## config.mk

```make
export PLATFORM = asap7
export DESIGN_NAME = ret_fsm
export DESIGN_NICKNAME = d
export VERILOG_FILES = /design/src/rtl/processor_pkg.sv /design/src/rtl/pop_collector.sv /design/src/rtl/ret_fsm.sv
export SDC_FILE = /design/constraint.sdc
export NUM_CORES = 1
export LEC_CHECK = 0
export ABC_AREA = 1
export BUFFER_PORTS_ARGS = -buffer_cell BUFx2_ASAP7_75t_R
export CAP_MARGIN = 10
export CORE_MARGIN = 1.2
export CORE_UTILIZATION = 54
export CORNER = TC
export CTS_CLUSTER_SIZE = 16
export DETAILED_ROUTE_END_ITERATION = 8
export PLACE_DENSITY = 0.84
export SETUP_SLACK_MARGIN = 40.0
export SYNTH_ARGS = -nofsm -noshare
export SYNTH_HDL_FRONTEND = slang
export SYNTH_HIERARCHICAL = 1
export SYNTH_MINIMUM_KEEP_SIZE = 0
export SYNTH_SLANG_ARGS = --single-unit
```

## constraint.sdc

```tcl
# times in ps, capacitances in fF
create_clock -name clk -period 355 [get_ports clk]
set_input_delay 35.5 -clock clk [delete_from_list [all_inputs] [get_ports clk]]
set_output_delay 35.5 -clock clk [all_outputs]
set_load 5 [all_outputs]
```

## src/rtl/processor_pkg.sv

```systemverilog
// rtl/processor_pkg.sv - shared stack micro-op encodings, flags width and ret_fsm states
package processor_pkg;

   localparam logic [15:0] NOP_OP          = 16'b0000000000000000;
   localparam logic [15:0] PUSH_PC_LOW_OP  = 16'b0110000000001000;
   localparam logic [15:0] PUSH_PC_HIGH_OP = 16'b0110000000001001;
   localparam logic [15:0] POP_PC_HIGH_OP  = 16'b0110000000001010;
   localparam logic [15:0] POP_PC_LOW_OP   = 16'b0110000000001011;
   localparam logic [15:0] POP_FLAGS_OP    = 16'b0110000000001100;

   localparam int FLAG_W = 4;

   typedef enum logic [2:0] {
      RET_IDLE      = 3'd0,
      RET_POP_HIGH  = 3'd1,
      RET_POP_LOW   = 3'd2,
      RET_POP_FLAGS = 3'd3,
      RET_WAIT_DATA = 3'd4,
      RET_CHANGE_PC = 3'd5
   } ret_state_t;

endpackage

```

## src/rtl/pop_collector.sv

```systemverilog
// rtl/pop_collector.sv - gathers popped words in issue order into the restored PC and flags
module pop_collector
   import processor_pkg::*;
(
   input  logic              clk,
   input  logic              reset,
   input  logic              i_start,
   input  logic              i_enable,
   input  logic              i_is_rti,
   input  logic              i_pop_valid,
   input  logic [15:0]       i_pop_data,
   output logic [31:0]       o_pc,
   output logic [FLAG_W-1:0] o_flags,
   output logic              o_done
);

   logic [1:0]        r_count;
   logic [31:0]       r_pc;
   logic [FLAG_W-1:0] r_flags;
   logic [1:0]        w_expected;
   logic              w_done;

   assign w_expected = i_is_rti ? 2'd3 : 2'd2;
   assign w_done     = (r_count == w_expected);

   // Only the count is cleared on start; pc/flags keep their value until overwritten.
   always_ff @(posedge clk) begin
      if (!reset) begin
         r_count <= 2'd0;
         r_pc    <= 32'd0;
         r_flags <= '0;
      end else if (i_start) begin
         r_count <= 2'd0;
      end else if (i_enable && i_pop_valid && !w_done) begin
         case (r_count)
            2'd0:    r_pc[31:16] <= i_pop_data;
            2'd1:    r_pc[15:0]  <= i_pop_data;
            default: r_flags     <= i_pop_data[FLAG_W-1:0];
         endcase
         r_count <= r_count + 2'd1;
      end
   end

   assign o_pc    = r_pc;
   assign o_flags = r_flags;
   assign o_done  = w_done;

endmodule

```

## src/rtl/ret_fsm.sv

```systemverilog
// rtl/ret_fsm.sv - RET/RTI sequencer: injects stack pops, then redirects fetch to the restored PC
module ret_fsm
   import processor_pkg::*;
(
   input  logic              clk,
   input  logic              reset,
   input  logic              ret,
   input  logic              rti,
   input  logic              pop_valid,
   input  logic [15:0]       pop_data,
   output logic [15:0]       out,
   output logic              stall,
   output logic [31:0]       pc,
   output logic              change_pc_ret,
   output logic [FLAG_W-1:0] flags_out,
   output logic              flags_restore
);

   ret_state_t  r_state;
   ret_state_t  w_next;
   logic        r_is_rti;
   logic        w_is_rti_next;
   logic        w_start;
   logic        w_capture_en;
   logic        w_done;
   logic [15:0] r_out;
   logic [15:0] w_out;
   logic        r_stall;
   logic        w_stall;
   logic        r_change_pc;
   logic        w_change_pc;
   logic        r_flags_restore;
   logic        w_flags_restore;

   // Returns may overlap pop issue, so capture is open in every active state but CHANGE_PC.
   assign w_capture_en = (r_state != RET_IDLE) && (r_state != RET_CHANGE_PC);

   pop_collector u_pop_collector (
      .clk         (clk),
      .reset       (reset),
      .i_start     (w_start),
      .i_enable    (w_capture_en),
      .i_is_rti    (r_is_rti),
      .i_pop_valid (pop_valid),
      .i_pop_data  (pop_data),
      .o_pc        (pc),
      .o_flags     (flags_out),
      .o_done      (w_done)
   );

   always_comb begin
      w_next        = r_state;
      w_start       = 1'b0;
      w_is_rti_next = r_is_rti;
      case (r_state)
         RET_IDLE: begin
            if (rti) begin
               w_next        = RET_POP_HIGH;
               w_start       = 1'b1;
               w_is_rti_next = 1'b1;
            end else if (ret) begin
               w_next        = RET_POP_HIGH;
               w_start       = 1'b1;
               w_is_rti_next = 1'b0;
            end
         end
         RET_POP_HIGH:  w_next = RET_POP_LOW;
         RET_POP_LOW:   w_next = r_is_rti ? RET_POP_FLAGS : RET_WAIT_DATA;
         RET_POP_FLAGS: w_next = RET_WAIT_DATA;
         RET_WAIT_DATA: if (w_done) w_next = RET_CHANGE_PC;
         RET_CHANGE_PC: w_next = RET_IDLE;
         default:       w_next = RET_IDLE;
      endcase

      // Outputs are decoded from the next state and registered alongside it.
      w_out = NOP_OP;
      case (w_next)
         RET_POP_HIGH:  w_out = POP_PC_HIGH_OP;
         RET_POP_LOW:   w_out = POP_PC_LOW_OP;
         RET_POP_FLAGS: w_out = POP_FLAGS_OP;
         default:       w_out = NOP_OP;
      endcase
      w_stall         = (w_next != RET_IDLE);
      w_change_pc     = (w_next == RET_CHANGE_PC);
      w_flags_restore = w_change_pc && r_is_rti;
   end

   always_ff @(posedge clk) begin
      if (!reset) begin
         r_state         <= RET_IDLE;
         r_is_rti        <= 1'b0;
         r_out           <= NOP_OP;
         r_stall         <= 1'b0;
         r_change_pc     <= 1'b0;
         r_flags_restore <= 1'b0;
      end else begin
         r_state         <= w_next;
         r_is_rti        <= w_is_rti_next;
         r_out           <= w_out;
         r_stall         <= w_stall;
         r_change_pc     <= w_change_pc;
         r_flags_restore <= w_flags_restore;
      end
   end

   assign out           = r_out;
   assign stall         = r_stall;
   assign change_pc_ret = r_change_pc;
   assign flags_restore = r_flags_restore;

endmodule

```

==> flow_summary.ini, run 1 <==
[status]
outcome = complete, no violations

[die]
start_util_pct = 56.2
core_area_um2 = 66.9
die_h_um = 10.7
io_pins = 76
die_area_um2 = 115
rows = 30
die-width_um = 10.7

[final_layout]
drive_gt1_share_pct = 37.5
nets = 404
fin_util_pct = 67.5
layout_commonest_cell = BUFx2
num_antenna_cells = 0
layout_common_cells = BUFx2 (86), INVx1 (69), DFFHQNx1 (47)
area_growth_pct = 20.1

[setup_path]
critical_path_class = reg2reg
r2r_cells = 8
rrSetupSlack_ps = 56
critPathCaptureType = register
cp_slowest_stage_delay_ps = 80
worstReg2RegStart = r_state[0]
worstPathArrival_ps = 344
critPathMaxFanout = 12
cp_num_buf_inv = 1
reg2reg_to = u_pop_collector/o_pc[18]
cp.depth = 8
cp.required_ps = 400
path_cells = NAND3x2 > NOR2x2 > NOR2x2 > AND2x2 > NAND2x2 > BUFx3 > AND2x2 > NOR2x1
crit_slowest_cell = DFFHQNx2
critPathTopFamily = simple AND/OR/NAND/NOR gates
cp-start-kind = register

[clock_tree]
clock_path_buffers = 2
clk_latency_ps = 58
root_buffer = BUFx2
clock-sinks = 49
numCtsBuffers = 5
cts_tree = built
clk_pin_slew_ps = 43
htree_levels = 2

[timing]
finalCritPeriodShare_pct = 84.4
final-hold-violation-count = 0
fin_skew_ps = 6.41
worst_pin_slew_ps = 145
grt_setup_unrepaired = false
slew_viol_final = 0
finalSetupTns_ps = 0
slew_headroom_pct = 54.7
setup_violations = 0
min_period_ps = 299
max_freq_ghz = 3.34
fin_ws_ps = 55.5

[hold_path]
whs_path_depth = 3
min_path_type = in2reg
min-delay-start = pop_data[12]
hold_path_end = u_pop_collector/o_pc[28]

[global_route]
gr-total-overflow = 0
grt_pass1_wl_um = 1030
grt_max_degree = 33
grt_pass1_vias = 2419
grt_usage_pct = 6.96

[placement]
dp_hpwl_um = 493
dp_slack_ps = 41.0
portBuffers = 65
globalplace.congestion = 0.524

[route]
ant_nets = 0
routed_wirelength_um = 650
drcViolationCount = 0
wire_per_inst_um = 1.46
num_vias = 2429
drt_iter0_markers = 75
drtPass1Iterations = 2
vias_per_cell = 5.47

[yosys]
synthCells = 303
async_flop_share_pct = 0
synth_ff_type = DFFHQNx1
syn_area_um2 = 37.6
synth.avg_cell_area_um2 = 0.124
synth.distinct_cells = 27
yosysSeqAreaShare_pct = 38.0
yosys_warnings = 33
ys_ff_latch = 49

[run]
drv_cap = 0

[power]
power_density_nw_per_um2 = 8790
ir_worst_vdd_v = 0.00242
power.leakage_uw = 0.0403
==> metal layers <==
layer	routed length (um)	up-vias	GRT usage (%)
M6	0	0	0
M3	296	110	13.0
M5	51	0	4.07
M4	59	48	2.96
M2	243	1227	14.3
M1	-	1044	-
M7	0	-	0
==> worst min-delay path, delay by kind of cell <==
kind                   cells  cell delay (ps)
AO/OA/AOI/OAI              1               15
buffers and inverters      1               19
AND/OR/NAND/NOR            1               10
==> logic make-up (layout without fill, tap and decap cells) <==
kind of cell / after synthesis / count (layout) / synth area share (%)
AND/OR/NAND/NOR: 88 / 88 / 26.7
XOR/XNOR: 1 / 1 / 0.426
other: 1 / 10 / 0.116
flip-flops: 49 / 49 / 38.0
buffers and inverters: 100 / 172 / 14.9
AO/OA/AOI/OAI: 64 / 64 / 19.8
==> layout make-up <==
cell class | instances | area [um2]
tap | 60 | 1.75
timing repair buffer | 93 | 7.07
fill | 373 | 21.8
tie | 10 | 0.437
clock inverter | 1 | 0.102
multi-input combinational | 153 | 17.7
clock buffer | 7 | 0.685
sequential | 49 | 14.3
inverter | 71 | 3.13
==> synthesized netlist by cell type, types with 2 or more instances <==
cell type / n / area share (%)
INVx1: 69 / 8.0
DFFHQNx1: 49 / 38
AOI21x1: 38 / 12
NOR2x1: 23 / 5.3
OAI21x1: 22 / 6.8
AND2x2: 21 / 4.9
BUFx2: 17 / 3.3
NAND3x1: 16 / 6.8
BUFx3: 7 / 1.6
NAND2x1: 7 / 1.6
NOR2x2: 7 / 2.7
AND2x4: 4 / 1.6
NOR3x1: 3 / 1.3
AND3x1: 2 / 0.47
BUFx4f: 2 / 0.62
BUFx6f: 2 / 0.78
INVx2: 2 / 0.31
NAND2x2: 2 / 0.78
OA21x2: 2 / 0.54
==> repair_timing <==
action | in CTS | in global routing
setup buffers | 2 | 4
setup endpoints to repair | 18 | 26
gates resized for setup | 0 | 2
hold endpoints to repair | 19 | 1
hold buffers | 15 | 1
==> registers in the layout, indices dropped and copies added, names as in the netlist <==
name / count
u_pop_collector/o_pc: 32
out: 4
u_pop_collector/o_flags: 4
r_state: 3
u_pop_collector/r_count: 2
change_pc_ret: 1
flags_restore: 1
r_is_rti: 1
stall: 1
==> per-stage QoR <==
step / hold WS [ps] / cell area, um2 / cells / power, uW
finish: 2.42 / 45.2 / 444 / 397
global route: 1.49 / 45.2 / 444 / 408
CTS: 0.835 / 44.7 / 439 / 396
detailed placement: 66.0 / 42.7 / 414 / 312
global placement: 65.4 / 42.7 / 414 / 310
floorplan: 42.8 / 38.0 / 312 / 295
==> worst max-delay path by stage <==
stage	from	end
2_1_floorplan	r_state[1]	u_pop_collector/o_pc[5]
5_1_grt	r_state[2]	u_pop_collector/o_pc[14]
4_1_cts	r_state[2]	u_pop_collector/o_pc[29]
3_3_place_gp	r_state[1]	u_pop_collector/o_pc[17]
3_5_place_dp	r_state[1]	u_pop_collector/o_pc[18]
6_report	r_state[0]	u_pop_collector/o_pc[18]
==> report_power, final <==
group	leakage [uW]	total (uW)	internal, uW	switching [uW]
clock	0.000912	87.1	33.2	53.9
sequential	0.0109	185	179	6.60
combinational	0.0285	124	45.6	78.7
total	0.0403	397	258	139
(Power assumes the default switching activity.)
==> run 2, diff against run 1 <==
==> constraint.sdc (replaced) <==
# times in ps, capacitances in fF
create_clock -name clk -period 305 [get_ports clk]
set_input_delay 30.5 -clock clk [delete_from_list [all_inputs] [get_ports clk]]
set_output_delay 30.5 -clock clk [all_outputs]
set_load 5 [all_outputs]
==> flow_summary.ini, run 2 (synthesized netlist as in run 1, its figures left out) <==
[status]
outcome = complete, no violations

[setup_path]
critical_path_class = reg2reg
r2r_cells = 9
critPathCaptureType = register
cp.required_ps = 349
critPathMaxFanout = 17
crit_slowest_cell = DFFHQNx1
crit_top_cell = AOI21x1
path_cells = INVx2 > OR3x1 > AND2x4 > NAND2x2 > AOI211x1 > BUFx12 > AOI21x1 > INVx1 > AOI21x1
cp_slowest_stage_delay_ps = 79
worstPathArrival_ps = 323
cp-start-kind = register

[clock_tree]
root_buffer = BUFx2
cts_tree = built
numCtsBuffers = 5
clock_path_buffers = 2
clk_pin_slew_ps = 51
clk_latency_ps = 58
htree_levels = 2
clock-sinks = 49

[global_route]
grt_max_degree = 35
m3_usage_pct = 15.1
grt_pass1_wl_um = 1110
grt_usage_pct = 7.61
grt_pass1_vias = 2479
grtUsagem2_pct = 15.7
gr-total-overflow = 0
m4_usage_pct = 2.57
grt_busiest_layer = M2

[timing]
setup_violations = 0
worst_pin_slew_ps = 81.0
fin_skew_ps = 6.93
finalCritPeriodShare_pct = 91.2
slew_headroom_pct = 74.7
slew_viol_final = 0
final-hold-violation-count = 0
grt_setup_unrepaired = true
max_freq_ghz = 3.59
fin_ws_ps = 26.7
min_period_ps = 278
finalSetupTns_ps = 0

[die]
core_area_um2 = 66.9
die_area_um2 = 115
io_pins = 76
die-width_um = 10.7
start_util_pct = 56.2
rows = 30
die_h_um = 10.7

[placement]
globalplace.congestion = 0.542
portBuffers = 65
dp_slack_ps = 17.7
dp_hpwl_um = 495

[power]
total_power_uw = 497
power_density_nw_per_um2 = 10500
power_switching_uw = 171
power.leakage_uw = 0.0449
p_int_uw = 326
clock_power_share_pct = 24.0
power_frac_seq_pct = 43.5
p_comb_share_pct = 32.5
swShare_pct = 34.4
ir_worst_vdd_v = 0.00263

[final_layout]
fillers = 359
layout_commonest_cell = BUFx2
nets = 413
layout_common_cells = BUFx2 (87), INVx1 (68), DFFHQNx1 (48)
largest_register_ffs = 32
fin_util_pct = 70.7
num_antenna_cells = 0
area_growth_pct = 25.7
drive_gt1_share_pct = 39.4

[route]
num_vias = 2535
wire_per_inst_um = 1.55
drcViolationCount = 0
routed_wirelength_um = 702
ant_nets = 0
drt_iter0_markers = 16
vias_per_cell = 5.60
drtPass1Iterations = 3

[run]
drv_cap = 0

[hold_path]
whs_path_depth = 4
min_path_type = in2reg
## run 2: changes by cell type in the layout (fill, tap and decap cells not counted), moves of 2 or more
cell	change
AND2x4	+3
AND2x2	-3
NAND2x1	-2
BUFx12f	+3
BUFx6f	+2
NAND2x2	+2
## run 2: power groups by stage
stage / registers (uW) / clock network, uW / logic, uW
floorplan: 223 / 0 / 124
finish: 216 / 119 / 161
detailed placement: 225 / 0 / 141
global route: 217 / 125 / 168
global placement: 225 / 0 / 140
CTS: 216 / 120 / 158
## run 2: per-stage QoR
step / instance area, um2 / hold WS [ps] / std cells
floorplan: 38.4 / 37.8 / 312
global placement: 43.0 / 60.3 / 415
detailed placement: 43.0 / 61.1 / 415
CTS: 46.8 / 5.28 / 451
global route: 47.3 / 3.46 / 453
finish: 47.3 / 4.93 / 453
## run 2: final cells by class
cell class | instances | area, um2 | share of cell area (%)
multi-input cells | 153 | 18.0 | 38.0
well taps | 60 | 1.75 | 3.70
inverters | 71 | 3.15 | 6.66
clock buffers | 6 | 0.802 | 1.70
tie cells | 10 | 0.437 | 0.925
flip-flops and latches | 49 | 14.3 | 30.2
repair buffers | 102 | 8.72 | 18.4
clock inverters | 2 | 0.175 | 0.370
## run 2: layer usage
metal	vias up	wire length (um)	share of wire [%]
M1	1062	-	-
M2	1282	250	36
M3	138	336	48
M4	53	66	9.4
M5	0	48	6.8
M6	0	0	0
M7	-	0	0
## run 2: worst max-delay path, delay by kind of cell, from the launching register on
family          cells  cell delay [ps]
simple gates        3               63
flops               1               79
compound gates      3               47
buf+inv             3               70
## run 2: what timing repair did
action	CTS	global route
gates resized for setup	11	8
cloned	3	1
hold endpoints to repair	37	0
endpoints found under the setup margin	38	38
hold buffers	17	0
setup buffers	8	1
pin swaps	19	25
## run 2: worst paths after layout
kind	start	end	slack, ps
worst max-delay path	r_state[1]	u_pop_collector/o_pc[1]	27
worst min-delay path	pop_data[5]	u_pop_collector/o_pc[21]	5
worst max register to register	r_state[1]	u_pop_collector/o_pc[1]	27
worst min register to register	u_pop_collector/o_pc[19]	u_pop_collector/o_pc[19]	65
==> run 3, diff against run 2 <==
--- a/config.mk
+++ b/config.mk
@@ -5,15 +5,14 @@
 export SDC_FILE = /design/constraint.sdc
 export NUM_CORES = 1
 export LEC_CHECK = 0
-export ABC_AREA = 1
 export BUFFER_PORTS_ARGS = -buffer_cell BUFx2_ASAP7_75t_R
 export CAP_MARGIN = 10
 export CORE_MARGIN = 1.2
-export CORE_UTILIZATION = 54
+export CORE_UTILIZATION = 52
 export CORNER = TC
 export CTS_CLUSTER_SIZE = 16
 export DETAILED_ROUTE_END_ITERATION = 8
-export PLACE_DENSITY = 0.84
+export PLACE_DENSITY = 0.83
 export SETUP_SLACK_MARGIN = 40.0
 export SYNTH_ARGS = -nofsm -noshare
 export SYNTH_HDL_FRONTEND = slang
==> flow_summary.ini, run 3 <==
[status]
outcome = complete, no violations

[clock_tree]
clk_latency_ps = 55
clk_pin_slew_ps = 39
clock-sinks = 49
cts_tree = built
htree_levels = 2
numCtsBuffers = 5
clock_path_buffers = 2
root_buffer = BUFx2

[placement]
globalplace.congestion = 0.576
dp_hpwl_um = 506
portBuffers = 65
place_inst = 350

[timing]
setup_violations = 0
max_freq_ghz = 3.84
min_period_ps = 260
final-hold-violation-count = 0
finalSetupTns_ps = 0
finalCritPeriodShare_pct = 85.3
worst_pin_slew_ps = 151
fin_skew_ps = 4.97
grt_setup_unrepaired = true
slew_headroom_pct = 52.8
slew_viol_final = 0

[setup_path]
rrSetupSlack_ps = 45
worstReg2RegStart = r_state[0]
worstPathArrival_ps = 314
critPathMaxFanout = 21
r2r_cells = 6
reg2reg_to = u_pop_collector/o_pc[9]
critPathCaptureType = register
cp.required_ps = 359
cp-start-kind = register
critical_path_class = reg2reg

[yosys]
synth_most_common_cell = DFFHQNx1
synth_compound_area_share_pct = 16.7
async_flop_share_pct = 0
netlist_top_cells_count = DFFHQNx1 (49), INVx1 (44), OA211x2 (40), OR5x1 (32), BUFx2 (23)
netlist.area_leader.share_pct = 44.1
synth.distinct_cells = 29
yosys.area.top_type = DFFHQNx1
synth_ff_type = DFFHQNx1
synth_comb_area_leader = simple AND/OR/NAND/NOR gates
yosys.area_share.simple_pct = 22.5
synthAdderAreaFrac_pct = 0
synth.avg_cell_area_um2 = 0.131
yosysSeqAreaShare_pct = 44.1
synth-xor-area-share_pct = 0.990
yosys-top-cells-area = DFFHQNx1 (44%), OA211x2 (14%), OR5x1 (12%), INVx1 (5.9%), BUFx2 (5.2%)
syn_area_um2 = 32.4
synthCells = 247
ys_ff_latch = 49
yosys_warnings = 33

[global_route]
grt_pass1_wl_um = 1090
grt_pass1_vias = 2220
grt_usage_pct = 7.74
grt_max_degree = 50
gr-total-overflow = 0

[power]
power.leakage_uw = 0.0360
total_power_uw = 446
power_density_nw_per_um2 = 11500
ir_worst_vdd_v = 0.00271

[route]
ant_nets = 0
vias_per_cell = 6.92
wire_per_inst_um = 1.92
drcViolationCount = 0
routed_wirelength_um = 695
num_vias = 2505
drt_iter0_markers = 98
drtPass1Iterations = 4

[hold_path]
whs_path_depth = 4
min_path_type = in2reg
hold_path_end = r_is_rti
min-delay-start = ret

[final_layout]
largest_register_ffs = 32
final_cells = 362
layout_common_cells = BUFx2 (73), DFFHQNx1 (47), INVx1 (44)
area_growth_pct = 19.2
num_antenna_cells = 0
nets = 327
layout_commonest_cell = BUFx2
drive_gt1_share_pct = 50.0

[die]
start_util_pct = 54.7
rows = 28
die_area_um2 = 106
core_area_um2 = 59.2
die_h_um = 10.3
io_pins = 76
die-width_um = 10.3

[run]
drv_cap = 0
-- run 3: how the worst max path moves through the flow --
stage | start | end | slack, ps
2_1_floorplan | r_state[1] | u_pop_collector/o_pc[0] | 43
3_3_place_gp | r_state[2] | u_pop_collector/o_pc[13] | 46
3_5_place_dp | r_state[2] | u_pop_collector/o_pc[25] | 44
4_1_cts | r_state[2] | u_pop_collector/o_pc[13] | 40
5_1_grt | r_state[0] | u_pop_collector/o_pc[13] | 37
6_report | r_state[0] | u_pop_collector/o_pc[9] | 45
-- run 3: stage by stage --
stage	hold slack [ps]	util, %	setup slack [ps]	area, um2
6_report	12.8	65.2	44.9	38.6
5_1_grt	10.9	65.2	36.8	38.6
4_1_cts	11.2	64.8	40.2	38.4
3_5_place_dp	60.1	63.3	43.8	37.4
3_3_place_gp	59.0	63.3	46.4	37.4
2_1_floorplan	36.8	-	42.9	33.2
-- run 3: cell families after synthesis --
group,after synthesis
AND/OR/NAND/NOR,65
XOR/XNOR,2
other,1
AO/OA/AOI/OAI,47
buffers and inverters,83
flip-flops,49
-- run 3: critical path, stage by stage (launching register included) --
cell	delay [ps]
DFFHQNx1	70
XNOR2x2	44
NAND2x2	17
NAND2x2	15
BUFx6f	29
OR5x1	48
OA211x2	36
-- run 3: routing by layer --
layer	wire (um)	GRT usage (%)
M7	0	0
M6	0	0
M4	55	2.75
M5	31	2.54
M2	270	17.4
M3	338	15.0
-- run 3: area by class of cell --
cell class / count / area [um2]
fillers: 322 / 20.6
inverters: 50 / 2.32
repair buffers: 76 / 5.93
flip-flops and latches: 49 / 14.3
multi-input cells: 114 / 13.4
tie cells: 10 / 0.437
well taps: 56 / 1.63
clock buffers: 7 / 0.554
-- run 3: what timing repair did --
item,4_1_cts,5_1_grt
setup buffers,2,0
pin swaps,0,1
hold endpoints to repair,1,0
hold buffers,2,0
endpoints found under the setup margin,3,33
gates cloned,0,1
resized for setup,1,5
-- run 3: power breakdown --
part / internal, uW / switching (uW)
Combinational: 57.4 / 87.4
Sequential: 213 / 5.72
Clock: 26.0 / 56.0
